File: config.mk
export PLATFORM = asap7
export DESIGN_NAME = mem_arbiter
export DESIGN_NICKNAME = d
export VERILOG_FILES = /design/src/rtl/mem_arbiter.sv
export SDC_FILE = /design/constraint.sdc
export NUM_CORES = 1
export LEC_CHECK = 0
export ABC_AREA = 1
export BUFFER_PORTS_ARGS = -buffer_cell BUFx2_ASAP7_75t_R
export CAP_MARGIN = 15
export CORE_MARGIN = 1
export CORE_UTILIZATION = 30
export CORNER = BC
export DETAILED_ROUTE_END_ITERATION = 10
export RECOVER_POWER = 50
export SYNTH_ARGS = -nofsm -noshare
export SYNTH_HDL_FRONTEND = slang
export SYNTH_SLANG_ARGS = --single-unit
File: constraint.sdc
# times in ps, capacitances in fF
create_clock -name clk -period 250 [get_ports clk]
set_clock_uncertainty 15 [all_clocks]
set_input_delay 12.5 -clock clk [delete_from_list [all_inputs] [get_ports clk]]
set_output_delay 12.5 -clock clk [all_outputs]
set_load 1 [all_outputs]
File: src/rtl/mem_arbiter.sv
`default_nettype none
// ============================================================================
// Module      : mem_arbiter
// Description : Two-port (instruction fetch / load-store) arbiter in front of
//               a single-ported synchronous memory. LS has priority, and an
//               anti-starvation streak counter hands IF the port after
//               MAX_LS_STREAK back-to-back LS wins. Misaligned LS accesses
//               are rejected with an error ack and never reach memory.
// Revision    : 1.0 - initial release
// ============================================================================
module mem_arbiter #(
    parameter int ADDR_W        = 32,
    parameter int DATA_W        = 32,
    parameter int MAX_LS_STREAK = 3
) (
    input  logic              clk,
    input  logic              rst,
    // instruction fetch port
    input  logic              if_req,
    input  logic [ADDR_W-1:0] if_addr,
    output logic              if_ack,
    output logic [DATA_W-1:0] if_rdata,
    // load/store port
    input  logic              ls_req,
    input  logic              ls_we,
    input  logic [ADDR_W-1:0] ls_addr,
    input  logic [DATA_W-1:0] ls_wdata,
    output logic              ls_ack,
    output logic              ls_err,
    output logic [DATA_W-1:0] ls_rdata,
    // memory side
    output logic              mem_en,
    output logic              mem_we,
    output logic [ADDR_W-1:0] mem_addr,
    output logic [DATA_W-1:0] mem_wdata,
    input  logic [DATA_W-1:0] mem_rdata
);

    localparam int c_STREAK_W = (MAX_LS_STREAK < 1) ? 1 : $clog2(MAX_LS_STREAK + 1);
    localparam logic [c_STREAK_W-1:0] c_STREAK_MAX = c_STREAK_W'(MAX_LS_STREAK);

    localparam logic [1:0] c_ST_IDLE   = 2'd0;
    localparam logic [1:0] c_ST_ACCESS = 2'd1;
    localparam logic [1:0] c_ST_RESP   = 2'd2;
    localparam logic [1:0] c_ST_ERR    = 2'd3;

    logic [1:0]            r_state;
    logic [c_STREAK_W-1:0] r_streak;
    logic                  r_owner_ls;
    logic [ADDR_W-1:0]     r_addr;
    logic [DATA_W-1:0]     r_wdata;
    logic                  r_we;
    logic                  r_mem_en;
    logic                  r_mem_we;
    logic                  r_if_ack;
    logic                  r_ls_ack;
    logic                  r_ls_err;

    logic                  w_grant_ls;
    logic                  w_ls_misaligned;

    // LS wins ties unless IF has been passed over MAX_LS_STREAK times in a row
    assign w_grant_ls      = ls_req && !(if_req && (r_streak == c_STREAK_MAX));
    assign w_ls_misaligned = (ls_addr[1:0] != 2'b00);

    // Arbitration FSM; every control output is registered here so it is
    // glitch-free and aligned with the state it belongs to
    always_ff @(posedge clk) begin
        if (rst) begin
            r_state    <= c_ST_IDLE;
            r_streak   <= '0;
            r_owner_ls <= 1'b0;
            r_addr     <= '0;
            r_wdata    <= '0;
            r_we       <= 1'b0;
            r_mem_en   <= 1'b0;
            r_mem_we   <= 1'b0;
            r_if_ack   <= 1'b0;
            r_ls_ack   <= 1'b0;
            r_ls_err   <= 1'b0;
        end else begin
            r_mem_en <= 1'b0;
            r_mem_we <= 1'b0;
            r_if_ack <= 1'b0;
            r_ls_ack <= 1'b0;
            r_ls_err <= 1'b0;
            case (r_state)
                c_ST_IDLE: begin
                    if (w_grant_ls) begin
                        r_owner_ls <= 1'b1;
                        r_addr     <= ls_addr;
                        r_wdata    <= ls_wdata;
                        r_we       <= ls_we;
                        if (w_ls_misaligned) begin
                            // rejected grant: error ack next cycle, streak untouched
                            r_state  <= c_ST_ERR;
                            r_ls_ack <= 1'b1;
                            r_ls_err <= 1'b1;
                        end else begin
                            r_state  <= c_ST_ACCESS;
                            r_mem_en <= 1'b1;
                            r_mem_we <= ls_we;
                            if (if_req && (r_streak != c_STREAK_MAX)) begin
                                r_streak <= r_streak + 1'b1;
                            end
                        end
                    end else if (if_req) begin
                        r_owner_ls <= 1'b0;
                        r_addr     <= if_addr;
                        r_wdata    <= '0;
                        r_we       <= 1'b0;
                        r_state    <= c_ST_ACCESS;
                        r_mem_en   <= 1'b1;
                        r_streak   <= '0;
                    end
                end
                c_ST_ACCESS: begin
                    // read data arrives during RESP, so the ack goes out then
                    r_state <= c_ST_RESP;
                    if (r_owner_ls) begin
                        r_ls_ack <= 1'b1;
                    end else begin
                        r_if_ack <= 1'b1;
                    end
                end
                c_ST_RESP: r_state <= c_ST_IDLE;
                c_ST_ERR:  r_state <= c_ST_IDLE;
                default:   r_state <= c_ST_IDLE;
            endcase
        end
    end

    assign mem_en    = r_mem_en;
    assign mem_we    = r_mem_we;
    assign mem_addr  = r_addr;
    assign mem_wdata = r_we ? r_wdata : '0;
    assign if_ack    = r_if_ack;
    assign ls_ack    = r_ls_ack;
    assign ls_err    = r_ls_err;

    // Memory read data is only valid in the RESP cycle; gate it to the owner
    assign if_rdata  = r_if_ack ? mem_rdata : '0;
    assign ls_rdata  = (r_ls_ack && !r_ls_err) ? mem_rdata : '0;

endmodule
`default_nettype wire

-- Word level (Yosys, flattened, before mapping)
Index checks and enable logic that the tools add are counted.
- input port bits: 133
- output and inout bits: 133
- register bits: 75
- logic and storage cells: 64
- bitwise gates (word level): 3
- equality and inequality tests: 8
- add/sub/neg operators: 1
- mux-type cells: 26
- reductions and logical operators: 15
- operator list (kind ; count):
    32-bit two-way mux ; 7
    2-bit two-way mux ; 7
    1-bit two-way mux ; 10
    2-bit equality test (second input constant) ; 3
    2-bit one-hot mux with 3 select lines ; 1
    2-bit OR reduction ; 3
    1-bit logical AND ; 4
    2-bit != test (second input constant) ; 2
    4-bit AND reduction ; 1
    2-bit nonzero test ; 2
    4-bit OR reduction ; 1
    3-bit != test (second input constant) ; 1
    1-bit inverter ; 3
    2-bit by 1-bit adder with 2-bit output (second input constant) ; 1
    2-bit by 1-bit equality test with 1-bit output (second input constant) ; 1
    1-bit zero test ; 2
    2-bit zero test ; 1
    2-bit by 1-bit != test with 1-bit output (second input constant) ; 1
    1-bit one-hot mux with 2 select lines ; 1
    2-bit AND reduction ; 1

-- Longest topological paths before layout
Gate-level depths: netlist of the first run.
- word-level depth: 6
- mapped depth: 7
- mapped depth without buffers: 6

-- Worst setup path before layout of the first run
Ideal clock, no wire load.
- path type: reg-to-reg
- start point: register r_streak[0]
- end point: register r_owner_ls
- buffers on the path: 1
- data required time: 220.0 ps
- library setup time: 15.0 ps
- clock period less this slack: 173.8 ps
- arrival time: 143.8 ps
- setup slack: 76.2 ps
- stages on the path, launching flop included: 6
- cell sequence: DFFHQNx1 OAI21x1 NAND2x2 AND2x4 BUFx12f OA21x2
- word-level cells in the longest chain between the ends: 6
- elaborated cells on any way between the ends: 7
- classes of those cells: 1 x eq/ne; 1 x mux; 5 x reduce/logical
- RTL lines (what ; line ; RTL):
    from (decl) ; 48 ; logic [c_STREAK_W-1:0] r_streak;
    from (signal assigned) ; 104 ; r_streak <= r_streak + 1'b1;
    2-bit equality test (*) ; 63 ; assign w_grant_ls = ls_req && !(if_req && (r_streak == c_STREAK_MAX));
    1-bit logical AND (*) ; 63 ;
    1-bit zero test (*) ; 63 ;
    1-bit logical AND (*) ; 63 ;
    2-bit nonzero test (no source line) ; - ;
    2-bit AND reduction (no source line) ; - ;
    to (signal assigned) ; 72 ; r_owner_ls <= 1'b0;
    to (signal assigned) ; 90 ; r_owner_ls <= 1'b1;
    to (signal assigned) ; 108 ; r_owner_ls <= 1'b0;
    to (decl) ; 49 ; logic r_owner_ls;
Every way passes the cells marked *; elsewhere a longest branch is shown, timed or not.
A chain may end at the register's enable or synchronous reset.

-- Final worst setup path of the first run
- start point: register r_streak[0]
- end point: register r_addr[21], in the netlist mem_addr[21]
- word-level cells in the longest chain between the ends: 6
- elaborated cells on any way between the ends: 7
- classes of those cells: 1 x eq/ne; 1 x mux; 5 x reduce/logical
- RTL lines (what ; line ; RTL):
    2-bit equality test (*) ; 63 ;
    1-bit logical AND (*) ; 63 ;
    1-bit zero test (*) ; 63 ;
    1-bit logical AND (*) ; 63 ;
    2-bit nonzero test (no source line) ; - ;
    2-bit AND reduction (no source line) ; - ;
    to (signal assigned) ; 91 ; r_addr <= ls_addr;
    to (signal assigned) ; 109 ; r_addr <= if_addr;
    to (decl) ; 50 ; logic [ADDR_W-1:0] r_addr;
Marked as above.

==> out/qor.csv, run 1 <==
metric,value,unit
RR Startpoint,r_streak[0],
Period minus WS final,233.4,ps
Post-Layout Inst Area,111.5,um^2
"commonest non-fill, non-tap cell in the layout",BUFx2,
final-layout fill cell count,976,
Final nets,1268,
H-tree depth,3,
routed wl M4,279,um
CTS root buf,BUFx4,
slew margin rel.,64.06,%
Post-Place Cells,863,
Clock Latency Late Sink,49,ps
critical-path cell list,OAI21x1 > NAND2x2 > INVx1 > BUFx3 > NAND2x1 > BUFx2 > AOI21x1 > BUFx2,
Synth Register Bits,75,
largest net degree at the start of global routing,35,
"most used cell, CP",BUFx2,
number of vias in the routed layout,6971,
Finished Layout Cells,1246,
Final Routed Wirelength,2052,um
Leak,69.43,nW
sequential area share after synthesis,35.10,%
Std-Cell Rows,53,
R2R Path End,mem_addr[21],
DR iter-0 viols,86,
unrepaired setup endpoints after global routing,no,
Final Cycle Share,93.37,%
M3 WL post-DR,948,um
Area Growth Syn to Fin,78.85,%
slowest cell on the critical path,DFFHQNx1,
mapped cell area,62.32,um^2
Slew @ Worst Pin,115.0,ps
r2r setup slk,17,ps
"Net Count, Synth",653,
Vias per Instance,5.595,
top routing layer in use,M5,
"slowest stage delay, CP",48,ps
Hold Fails Final Rpt,0,
Max Root-Sink Buffers,2,
Antenna Cells,0,
GRT Total Usage,8.002,%
Initial DRT Pass Iterations,4,
GPL Wtd Cong,0.5431,
Max Fclk,4284,MHz
vias in the first global route,6191,
Worst Setup SP,r_streak[0],
"Arr. time, crit path",260,ps
number of post-CTS setup repair buffers,0,
status,finished clean,
first-pass GRT wire length,2812,um
I/O Pins,266,
hold path depth,6,
share of cells above drive strength 1,64.30,%
CP endpoint kind,flop,
# clock sinks,75,
Yosys cell types,21,
"Max FO, Critical Path",32,
maximum VDD drop,4.045,mV
Hold Crit Class,input port to flop,
setup TNS,0,ps
Port Buffers,265,
Final WS setup,16.57,ps
Post-Route Utilization,54.22,%
Ys Warns,1,
PostCTS Resize Cnt,0,
syn_area_per_cell,0.1198,um^2
total CTS buffers,9,
DRC,0,
Final setup viols,0,
max_cap viols,0,
DP HPWL,1241,um
Crit Path Class,flop to flop,
chip height,16.41,um
R2R depth,8,
total grt overflow,0,
total core area,205.5,um^2
P per Cell Area,13050,nW/um^2
Die ar.,269.4,um^2
Setup WS pre-CTS,51.36,ps
Area after DPL,82.35,um^2
die extent in x,16.41,um
critical hold path startpoint,ls_req,
"Slew Viols, Final",0,
CP Launch Type,flop,
M2 wire length,728,um
ANT nets after route,0,
"CTS clk-pin slew, worst paths",21,ps
initial cell density of the core,30.32,%
CTS Hold Bufs,180,
Routed WL per cell,1.647,um
Hold EP,r_streak[0],
Syn Inst Count,520,
most frequent cells in the layout,"BUFx2 (635), AOI21x1 (103), DFFHQNx1 (75), NAND2x1 (74), INVx1 (48)",
CTS tree,built,
CP required,277,ps
==> logic make-up (layout without fill, tap and decap cells) <==
logic type / after synthesis / after routing / share of synthesized area [%]
buffers and inverters: 88 / 708 / 9.336
AO/OA/AOI/OAI: 140 / 140 / 24.68
AND/OR/NAND/NOR: 216 / 216 / 30.63
flip-flops: 75 / 75 / 35.10
XOR/XNOR: 1 / 1 / 0.2574
==> critical path, delay by kind of cell (launching register included) <==
family	cells	cell delay (ps)
simple gates	2	30
buf+inv	4	90
flops	1	48
compound gates	2	31
==> cell usage after synthesis <==
library cell	count	area, um^2
AND2x2	35	3.062
AND2x4	1	0.1458
AND3x1	33	2.887
AO21x1	32	2.799
AOI21x1	103	12.01
BUFx12f	3	0.7873
BUFx2	33	2.406
BUFx6f	3	0.4374
DFFHQNx1	75	21.87
INVx1	47	2.056
INVx2	1	0.05832
INVx3	1	0.07290
NAND2x1	74	6.474
NAND2x2	1	0.1458
NOR2x1	37	3.237
NOR2x2	1	0.1458
OA21x2	1	0.1021
OAI21x1	4	0.4666
OR2x2	33	2.887
OR4x1	1	0.1021
XOR2x2	1	0.1604
==> through the flow <==
step | hold slack [ps] | total power, mW
floorplan | 1.780 | 0.7999
global placement | 14.64 | 0.9117
detailed placement | 14.84 | 0.9115
CTS | -38.77 | 1.382
global route | 1.884 | 1.497
finish | 2.800 | 1.455
==> layout make-up <==
cell class	instances	area [um^2]	area share, %
well taps	106	3.091	2.773
clock inverters	4	0.6415	0.5756
flip-flops and latches	75	21.87	19.62
multi-input cells	357	34.63	31.07
inverters	49	2.172	1.949
clock buffers	12	1.823	1.635
repair buffers	643	47.22	42.37
==> report_power, final <==
group	switching, mW	internal [mW]	leakage (nW)
clock	0.188	0.207	1.94
sequential	0.0254	0.510	12.2
combinational	0.243	0.281	55.3
total	0.457	0.998	69.4
==> registers in the layout (all words and copies together) (netlist names) <==
register	count
mem_addr	32
r_we	1
r_streak	2
ls_ack	1
r_state	2
mem_we	1
mem_en	1
ls_err	1
if_ack	1
r_owner_ls	1
r_wdata	32
==> per-layer routing <==
layer / vias to the layer above / track usage [%]
M7: - / 0
M6: 0 / 0
M5: 0 / 2.605
M4: 108 / 4.799
M3: 464 / 14.74
M2: 3519 / 17.28
M1: 2880 / -
==> worst max-delay path by stage <==
stage                    to  slack, ps  cells after the start
4_1_cts         mem_addr[6]         28                      7
5_1_grt        mem_addr[13]          6                      8
2_1_floorplan    r_owner_ls         76                      5
3_3_place_gp    mem_addr[2]         52                      5
6_report       mem_addr[21]         17                      8
3_5_place_dp    mem_addr[5]         51                      5
(Power assumes the default switching activity.)
==> run 2, diff against run 1 <==
==> constraint.sdc (replaced) <==
# times in ps, capacitances in fF
create_clock -name clk -period 250 [get_ports clk]
set_clock_uncertainty 15 [all_clocks]
set_input_delay 37.5 -clock clk [delete_from_list [all_inputs] [get_ports clk]]
set_output_delay 37.5 -clock clk [all_outputs]
set_load 1 [all_outputs]
==> run 2 against run 1 <==
  * Die area is the same
  * Total power shrank 6.4%
  * Sequential share of layout area is 2.6 points higher
  * Non-clock buffer count is 176 lower
  * Critical endpoint is now r_wdata[11]
  * Largest power group unchanged
==> out/qor.csv, run 2 (synthesis results as in run 1) <==
metric,value,unit,change
unrepaired setup endpoints after global routing,no,,unchanged
M2 usage,16.87,%,was 17.28%
Crit Path Class,flop to flop,,unchanged
M4 Use GR,4.519,%,was 4.799%
# clock sinks,75,,unchanged
Post-Route Utilization,47.95,%,was 54.22%
Area Growth Syn to Fin,58.17,%,was 78.85%
Die ar.,269.4,um^2,unchanged
total core area,205.5,um^2,unchanged
DR iter-0 viols,36,,was 86
CTS tree,built,,unchanged
GR peak layer,M2,,unchanged
Final WS setup,15.12,ps,was 16.57 ps
Final Cycle Share,93.95,%,was 93.37%
Max Root-Sink Buffers,2,,unchanged
Port Buffers,265,,unchanged
DRC,0,,unchanged
CP required,272,ps,was 277 ps
Finished Layout Cells,1069,,"was 1,246"
maximum VDD drop,4.329,mV,was 4.045 mV
"commonest non-fill, non-tap cell in the layout",BUFx2,,unchanged
CTS root buf,BUFx4,,unchanged
DP HPWL,1269,um,was 1241 um
GPL Wtd Cong,0.5462,,was 0.5431
Final setup viols,0,,unchanged
Final nets,1092,,"was 1,268"
Leak,59.48,nW,was 69.43 nW
"Max FO, Critical Path",34,,was 32
Pwr Total,1.362,mW,was 1.455 mW
CP endpoint kind,flop,,unchanged
H-tree depth,3,,unchanged
I/O Pins,266,,unchanged
Std-Cell Rows,53,,unchanged
P per Cell Area,13820,nW/um^2,"was 13,050 nW/um^2"
CP Launch Type,flop,,unchanged
Post-Place Cells,866,,was 863
initial cell density of the core,30.32,%,unchanged
vias in the first global route,5941,,"was 6,191"
hold_ws,1.581,ps,was 2.800 ps
Slew @ Worst Pin,166.5,ps,was 115.0 ps
register area,21.87,um^2,unchanged
"Arr. time, crit path",257,ps,was 260 ps
max_cap viols,0,,unchanged
final-layout fill cell count,1044,,was 976
Period minus WS final,234.9,ps,was 233.4 ps
die extent in x,16.41,um,unchanged
chip height,16.41,um,unchanged
setup TNS,0,ps,unchanged
share of cells above drive strength 1,57.63,%,was 64.30%
most frequent cells in the layout,"BUFx2 (453), AOI21x1 (103), NAND2x1 (75), DFFHQNx1 (75), INVx1 (48)",,"was BUFx2 (635), AOI21x1 (103), DFFHQNx1 (75), NAND2x1 (74), INVx1 (48)"
Final Routed Wirelength,1765,um,was 2052 um
area of the multi-input gates,34.51,um^2,was 34.63 um^2
M3 Resource Use GR,14.96,%,was 14.74%
number of vias in the routed layout,5961,,"was 6,971"
Clock Latency Late Sink,48,ps,was 49 ps
"CTS clk-pin slew, worst paths",20,ps,was 21 ps
"Slew Viols, Final",0,,unchanged
status,finished clean,,unchanged
Vias per Instance,5.576,,was 5.595
Hold Crit Class,input port to flop,,unchanged
Hold Fails Final Rpt,0,,unchanged
Setup WS pre-CTS,47.93,ps,was 51.36 ps
total grt overflow,0,,unchanged
ANT nets after route,0,,unchanged
first-pass GRT wire length,2774,um,was 2812 um
largest net degree at the start of global routing,35,,unchanged
Post-Layout Inst Area,98.56,um^2,was 111.5 um^2
Max Fclk,4257,MHz,was 4284 MHz
slew margin rel.,47.97,%,was 64.06%
number of post-CTS setup repair buffers,0,,unchanged
GRT Total Usage,7.894,%,was 8.002%
total CTS buffers,9,,unchanged
Area after DPL,82.79,um^2,was 82.35 um^2
Routed WL per cell,1.651,um,was 1.647 um
Antenna Cells,0,,unchanged
Initial DRT Pass Iterations,4,,unchanged
[run 2: critical path, cell delays in order, from the launching register on]
cell and delay (ps):
DFFHQNx1 51, OAI21x1 17, NAND2x1 24, AND2x2 60, NAND2x1 15, AOI21x1 12
[run 2: routing by layer]
layer  up-vias  part of all wire (%)  wire length [um]
M1        2527                     -                 -
M2        2962                    38               671
M3         377                    43               763
M4          95                    14               250
M5           0                   4.5                80
M6           0                     0                 0
M7           -                     0                 0
[run 2: area by class of cell]
type / instances / share of cell area [%]
inverters: 49 / 2.204
clock inverters: 3 / 0.2959
repair buffers: 467 / 35.22
well taps: 106 / 3.136
flip-flops and latches: 75 / 22.19
clock buffers: 12 / 1.938
multi-input cells: 357 / 35.01
[run 2: repair_timing]
action / CTS / global route
hold buffers: 177 / 11
gates resized for setup: 0 / 0
setup endpoints to repair: 0 / 0
endpoints found under the hold margin: 68 / 11
[run 2: worst paths after layout]
path | start | endpoint | slack [ps] | cells past startpoint
setup / recovery | r_streak[0] | r_wdata[11] | 15 | 5
hold / removal | if_addr[14] | mem_addr[14] | 2 | 4
setup reg to reg | r_streak[0] | r_wdata[11] | 15 | 5
hold reg to reg | r_owner_ls | ls_ack | 26 | 1
[run 2: report_power, final]
| group | switching [mW] | total [mW] | internal [mW] |
|---|---|---|---|
| Combinational | 0.217 | 0.439 | 0.222 |
| Clock | 0.176 | 0.387 | 0.211 |
| Sequential | 0.0255 | 0.536 | 0.511 |
==> run 3, diff against run 2 <==
- ABC_AREA: 1 -> not set
- CORE_UTILIZATION: 30 -> 40
- PLACE_DENSITY: not set -> 0.73
- SKIP_CTS_REPAIR_TIMING: not set -> 1
==> run 3 against run 2 <==
  * Sequential share of layout area rose by 3.2 points
  * Combinational power fell by 14%
  * Register-to-register slack better by 8 ps
  * Critical path type is now flop to output pin
  * Via count is 3.0% lower
==> out/qor.csv, run 3 <==
metric,value,unit,change
most frequent cells in the layout,"BUFx2 (344), AND3x1 (92), NOR2x1 (75), DFFHQNx1 (75)",,"was BUFx2 (453), AOI21x1 (103), NAND2x1 (75), DFFHQNx1 (75), INVx1 (48)"
I/O Pins,266,,unchanged
largest net degree at the start of global routing,67,,was 35
Leak,54.38,nW,was 59.48 nW
DR iter-0 viols,135,,was 36
slowest cell on the critical path,BUFx2,,was AND2x2
Worst Setup SP,ls_ack,,was r_streak[0]
CP endpoint kind,output pin,,was flop
status,finished clean,,unchanged
Initial DRT Pass Iterations,6,,was 4
vias in the first global route,5411,,"was 5,941"
Clock Latency Late Sink,46,ps,was 48 ps
"FFs w/ async S/R, synth",0,%,unchanged
syn_area_per_cell,0.1166,um^2,was 0.1198 um^2
P per Cell Area,14300,nW/um^2,"was 13,820 nW/um^2"
Synth area leader,DFFHQNx1,,unchanged
ANT nets after route,0,,unchanged
number of vias in the routed layout,5784,,"was 5,961"
CP required,198,ps,was 272 ps
total core area,148.9,um^2,was 205.5 um^2
"count leader, synth",AND3x1,,was AOI21x1
Synth Register Bits,75,,unchanged
Ys Warns,1,,unchanged
slew margin rel.,63.16,%,was 47.97%
list of most frequent post-synthesis cells,"AND3x1 (92), DFFHQNx1 (75), NOR2x1 (75), OA21x2 (64), OR3x1 (64)",,"was AOI21x1 (103), DFFHQNx1 (75), NAND2x1 (74), INVx1 (47), NOR2x1 (37)"
first-pass GRT wire length,2540,um,was 2774 um
R2R depth,5,,unchanged
"Arr. time, crit path",181,ps,was 257 ps
top area cells in the synthesized netlist,"DFFHQNx1 (36%), AND3x1 (13%), NOR2x1 (11%), OA21x2 (11%), OR3x1 (9.2%)",,"was DFFHQNx1 (35%), AOI21x1 (19%), NAND2x1 (10%), NOR2x1 (5.2%), AND2x2 (4.9%)"
"CTS clk-pin slew, worst paths",18,ps,was 20 ps
CTS tree,built,,unchanged
GRT Total Usage,9.391,%,was 7.894%
die extent in x,14.31,um,was 16.41 um
Final Routed Wirelength,1671,um,was 1765 um
Syn Inst Count,520,,unchanged
critical hold path startpoint,if_addr[22],,was if_addr[14]
Vias per Instance,6.267,,was 5.576
r2r setup slk,23,ps,was 15 ps
Max Fclk,4285,MHz,was 4257 MHz
chip height,14.31,um,was 16.41 um
DRC,0,,unchanged
Final nets,961,,"was 1,092"
RR Startpoint,r_state[0],,was r_streak[0]
Hold EP,mem_addr[22],,was mem_addr[14]
mapped cell area,60.64,um^2,was 62.32 um^2
Routed WL per cell,1.810,um,was 1.651 um
initial cell density of the core,40.71,%,was 30.32%
Most used DFF post-synth,DFFHQNx1,,unchanged
sequential area share after synthesis,36.07,%,was 35.10%
"commonest non-fill, non-tap cell in the layout",BUFx2,,unchanged
CP Launch Type,flop,,unchanged
critical-path cell list,INVx1 > BUFx2 > AND3x1 > BUFx2,,was OAI21x1 > NAND2x1 > AND2x2 > NAND2x1 > AOI21x1
Slew @ Worst Pin,117.9,ps,was 166.5 ps
total CTS buffers,9,,unchanged
Crit Path Class,flop to output pin,,was flop to flop
"Slew Viols, Final",0,,unchanged
Final setup viols,0,,unchanged
Port Buffers,265,,unchanged
Hold Crit Class,input port to flop,,unchanged
maximum VDD drop,4.694,mV,was 4.329 mV
Pwr Total,1.233,mW,was 1.362 mW
share of cells above drive strength 1,57.02,%,was 57.63%
post-synth top area share,36.07,%,was 35.10%
H-tree depth,3,,unchanged
"most used cell, CP",BUFx2,,was NAND2x1
setup TNS,0,ps,unchanged
Buf/Inv on CP,3,,was 0
Final Cycle Share,93.34,%,was 93.95%
"slowest stage delay, CP",41,ps,was 60 ps
"Net Count, Synth",653,,unchanged
hold path depth,3,,was 4
# clock sinks,75,,unchanged
Max Root-Sink Buffers,2,,unchanged
Area Growth Syn to Fin,42.20,%,was 58.17%
Die ar.,204.8,um^2,was 269.4 um^2
Antenna Cells,0,,unchanged
Period minus WS final,233.4,ps,was 234.9 ps
CTS root buf,BUFx4,,unchanged
"Max FO, Critical Path",33,,was 34
R2R Path End,r_wdata[29],,was r_wdata[11]
Yosys cell types,18,,was 21
total grt overflow,0,,unchanged
cell family with most CP delay,buffers and inverters,,was simple AND/OR/NAND/NOR gates
Std-Cell Rows,45,,was 53
unrepaired setup endpoints after global routing,no,,unchanged
Hold Fails Final Rpt,0,,unchanged
DP HPWL,1253,um,was 1269 um
GPL Wtd Cong,0.5850,,was 0.5462
max_cap viols,0,,unchanged
-- run 3: cell count changes after synthesis, moves of 5 or more --
cell	previous run	this run
NOR2x1	37	75
BUFx6f	3	8
OA211x2	0	10
NAND2x1	74	3
OR3x1	0	64
OR2x2	33	0
AND3x1	33	92
BUFx3	0	13
INVx1	47	40
BUFx2	33	27
OA21x2	1	64
AO21x1	32	0
AOI21x1	103	2
-- run 3: logic make-up (layout without fill, tap and decap cells) --
family | count (synthesis) | after routing | synth area share, %
AO/OA/AOI/OAI | 80 | 80 | 13.83
buffers and inverters | 92 | 405 | 10.63
flip-flops | 75 | 75 | 36.07
AND/OR/NAND/NOR | 273 | 273 | 39.48
-- run 3: per-stage QoR --
step | util [%] | instances | cell area (um^2) | hold WS, ps | setup slack (ps)
floorplan | - | 520 | 60.64 | 22.05 | 65.82
global placement | 53.36 | 836 | 79.48 | 26.19 | 42.85
detailed placement | 53.36 | 836 | 79.48 | 27.59 | 40.00
CTS | 54.72 | 852 | 81.50 | -16.66 | 20.10
global route | 57.90 | 923 | 86.23 | 0.03320 | 6.547
finish | 57.90 | 923 | 86.23 | 1.986 | 16.64
-- run 3: final cells by class --
| cell class | count | area [um^2] |
|---|---|---|
| clock buffers | 12 | 1.458 |
| repair buffers | 348 | 25.56 |
| multi-input cells | 353 | 32.32 |
| well taps | 90 | 2.624 |
| inverters | 41 | 1.823 |
| flip-flops and latches | 75 | 21.87 |
| fillers | 787 | 62.71 |
| clock inverters | 4 | 0.5686 |
-- run 3: power by group --
part / total [mW] / internal, mW / switching, mW
clock: 0.324 / 0.156 / 0.168
combinational: 0.378 / 0.203 / 0.174
sequential: 0.531 / 0.508 / 0.0227
total: 1.23 / 0.867 / 0.365
-- run 3: worst min-delay path: stages --
cell and delay, ps:
BUFx2 10, OR3x1 17, AND3x1 11
-- run 3: layer usage --
layer  up-vias  track usage [%]  wire, um
M7           -                0         0
M6           0                0         0
M5           0            4.225       115
M4         135            4.398       194
M3         448            17.97       771
M2        2860            19.45       589
M1        2341                -         -
-- run 3: worst max path at each step --
stage / depth (start not counted) / to
2_1_floorplan: 6 / r_we
3_3_place_gp: 5 / r_wdata[16]
3_5_place_dp: 5 / r_wdata[16]
4_1_cts: 3 / mem_wdata[7]
5_1_grt: 4 / ls_rdata[21]
6_report: 4 / ls_rdata[21]
